==> src/rtl/sr_latch_nor.sv <==
// sr_latch_nor: bank of independent clocked SR cells with NOR-latch output semantics and a forbidden-code flag
module sr_latch_nor #(
  parameter int unsigned WIDTH = 1,
  parameter bit RESET_Q = 1'b0
) (
  input  logic             clk,
  input  logic             rst,
  input  logic [WIDTH-1:0] s,
  input  logic [WIDTH-1:0] r,
  output logic [WIDTH-1:0] q,
  output logic [WIDTH-1:0] qb,
  output logic [WIDTH-1:0] invalid
);
  logic [WIDTH-1:0] q_n, qb_n, inv_n, hold;
  always_comb begin
    hold  = ~s & ~r;
    inv_n = s & r;
    q_n   = (s & ~r) | (hold & q);
    // holding out of the both-low state snaps qb high, so the cell settles cleared
    qb_n  = (~s & r) | (hold & (qb | ~q));
  end
  always_ff @(posedge clk or posedge rst)
    if (rst) begin
      q       <= {WIDTH{RESET_Q}};
      qb      <= {WIDTH{~RESET_Q}};
      invalid <= '0;
    end else begin
      q       <= q_n;
      qb      <= qb_n;
      invalid <= inv_n;
    end
endmodule

==> config.mk <==
export PLATFORM = ihp-sg13g2
export DESIGN_NAME = sr_latch_nor
export DESIGN_NICKNAME = d
export VERILOG_FILES = /design/src/rtl/sr_latch_nor.sv
export SDC_FILE = /design/constraint.sdc
export NUM_CORES = 1
export LEC_CHECK = 0
export BUFFER_PORTS_ARGS = -buffer_cell sg13g2_buf_2
export CORE_AREA = 20 20 83 86
export DETAILED_ROUTE_END_ITERATION = 8
export DIE_AREA = 0 0 103 106
export HOLD_SLACK_MARGIN = 0.08
export PLACE_DENSITY_LB_ADDON = 0.15
export SLEW_MARGIN = 15
export SYNTH_ARGS = -nofsm -noshare
export SYNTH_HDL_FRONTEND = slang
export SYNTH_SLANG_ARGS = --single-unit
==> constraint.sdc <==
create_clock -name clk -period 0.8 [get_ports clk]
set_input_delay 0.08 -clock clk [delete_from_list [all_inputs] [get_ports clk]]
set_output_delay 0.08 -clock clk [all_outputs]
set_load 0.005 [all_outputs]
==> impl_metrics.yaml <==
outcome:
  status: "finished, final reports clean"
power:
  pwr-share-clk_pct: 34.8
  p_seq_share_pct: 58.4
  combPwrFrac_pct: 6.8
  peakVddDrop_mv: 3.12
  cellLeakagePower_nw: 216
  switching_share_pct: 17.2
  power.density_mw_per_mm2: 1190
  internal_power_w: 0.000301
  p_switching_w: 0.0000626
worst_setup_path:
  r2r.worst_path.cells: 2
  criticalPathCategory: "input port to register"
  worstPathRequired_ns: 0.82
  crit_arrival_ns: 0.68
  critical_path.max_fanout: 3
  max_stage_delay_ns: 0.36
  crit_path_start_kind: "input port"
  end_kind: "register"
  cp-startpoint: "r"
  reg2reg_to: "qb$_DFF_PP1_"
  critPathCapture: "qb$_DFF_PP1_"
  slowest_stage: "dlygate4sd3_1"
  cp_cell_sequence: "dlygate4sd3_1 -> buf_2 -> nand3b_1 -> nand2b_1"
  r2r_setup_slack_ns: 0.35
  r2r_start: "q$_DFF_PP0_"
detailed_routing:
  totalWireLength_um: 511
  drt_pass1_iterations: 2
  drcViolationCount: 0
  antenna_left: 0
  avgViaCountPerCell: 4.81
  routedWlPerCell_um: 24.3
  first_iter_violations: 1
  num_vias: 101
timing:
  fanout_violations: 0
  max_freq_mhz: 1530
  fin_worst_skew_ns: 0.0000327
  rsz0062_at_grt: "no"
  setup_viol: 0
  tightest_slew_ns: 0.0866
  finalMaxSlewViolations: 0
  post-route-min-period_ns: 0.655
  final.setup.tns_ns: 0
  min_period_over_period_pct: 81.9
  setup_slack_ns: 0.145
  hold_viol_final: 0
  slew_headroom_pct: 96.5
synthesis:
  synth_top_area_share_pct: 72.3
  yosysUniqueCellTypes: 6
  synth_common_cells: "3 x dfrbpq_1, 2 x inv_1, 2 x nor2_1"
  synth_warnings: 1
  ys_seq_area_share_pct: 72.3
  syn_area_um2: 203
  syn_area_per_cell_um2: 20.3
  ys.flop_type: "dfrbpq_1"
  synth_area_leaders: "dfrbpq_1 72%, nor2_1 7.1%, nand3b_1 6.3%"
  ys_ff_latch: 3
  yosysMostFrequentCell: "dfrbpq_1"
  synth_top_area_cell: "dfrbpq_1"
  synthesis.nets: 14
  syn_inst: 10
layout:
  fin_nets: 26
  n_antenna_cell: 0
  drive_gt1_share_pct: 42.9
  area_delta_synth_final_pct: 50.9
  nFillCells: 297
clock_network:
  post-cts-setup-buffers: 0
  h-tree-depth: 1
  numCtsBuffers: 3
  clk_pin_slew_worst_paths_ns: 0.03
  clock-sinks: 3
  cts_tree: "built"
  clk_latency_ns: 0.14
  cts_max_path_buffers: 2
  ctsRootBufferMaster: "buf_2"
min_path:
  hold_class: "input port to register"
placement:
  port_buffers: 6
  globalplace.congestion: 0.495
  dp_slack_ns: 0.354
die:
  std_cell_rows: 16
  tap-cell-count: 0
  core_area_mm2: 0.00377
  fp.dieW_um: 103
  pin_count: 7
  die_area_mm2: 0.0109
  initial_core_util_pct: 5.38
  die_h_um: 106
global_route:
  grt_start_max_net_pins: 4
  grt_usage_pct: 0.886
  grt_pass1_wl_um: 777
  overflow: 0
  grt_antenna_before_repair: 0
  grt_pass1_vias: 136
run:
  cap_viol_max_count: 0
==> timing repair <==
item                      CTS  global route
hold buffers                1             0
hold endpoints to repair    1             0
gates resized for setup     0             0
==> through the flow <==
stage | power [W] | hold WS (ns) | std cells | utilization (%) | cell area, um^2
4_1_cts | 0.000369 | 0.109 | 21 | 8.13 | 307
3_5_place_dp | 0.000236 | 0.216 | 16 | 6.83 | 258
2_1_floorplan | 0.000221 | 0.136 | 10 | - | 203
5_1_grt | 0.000389 | 0.101 | 21 | 8.13 | 307
3_3_place_gp | 0.000236 | 0.216 | 16 | 6.83 | 258
6_report | 0.000364 | 0.116 | 21 | 8.13 | 307
==> cell usage in the layout, fill, tap and decap left out <==
cell / netlist / routed
nand3b_1: 1 / 1
nand2b_1: 1 / 1
nor2_1: 2 / 2
buf_2: 0 / 9
inv_1: 2 / 3
dfrbpq_1: 3 / 3
dlygate4sd3_1: 0 / 1
and2_1: 1 / 1
==> state kept, by name (all words and copies together), names as in the netlist <==
register	flops
invalid	1
q	1
qb	1
==> logic make-up (layout without fill, tap and decap cells) <==
group | count (synthesis) | after routing | share of synthesized area [%]
buffers and inverters | 2 | 13 | 5.36
DFF | 3 | 3 | 72.3
and+or+nand+nor | 5 | 5 | 22.3
==> power by group through the flow <==
stage | registers [W] | logic [W] | clock network, W
6_report | 0.000213 | 0.0000248 | 0.000127
5_1_grt | 0.000213 | 0.0000272 | 0.000148
4_1_cts | 0.000213 | 0.0000246 | 0.000131
3_5_place_dp | 0.000215 | 0.0000214 | 0
3_3_place_gp | 0.000214 | 0.0000221 | 0
2_1_floorplan | 0.000214 | 0.00000721 | 0
==> worst min path at each step <==
stage	cells after the start	from	end
floorplan	1	r	q$_DFF_PP0_
global placement	2	r	q$_DFF_PP0_
detailed placement	2	r	q$_DFF_PP0_
CTS	2	s	invalid$_DFF_PP0_
global route	2	s	invalid$_DFF_PP0_
finish	2	s	invalid$_DFF_PP0_
==> metal layers <==
layer / up-vias / global-route usage (%) / wire length, um
Metal3: 0 / 2.50 / 427
Metal2: 48 / 0.736 / 84
Metal4: 0 / 0 / 0
Metal5: - / 0 / 0
Metal1: 53 / - / -
==> worst max-delay path, delay by kind of cell <==
kind	cells	cell delay [ns]
buffers and inverters	2	0.45
AND/OR/NAND/NOR	2	0.15
==> cell type report <==
cell class	instances	area [um^2]	share of cell area, %
Clock buffer	3	27.2	8.88
Clock inverter	1	5.44	1.78
Multi-Input combinational cell	5	45.4	14.8
Inverter	2	10.9	3.55
Sequential cell	3	147	47.9
Timing Repair Buffer	7	70.8	23.1
No activity file was read; power rests on OpenSTA's default activity.
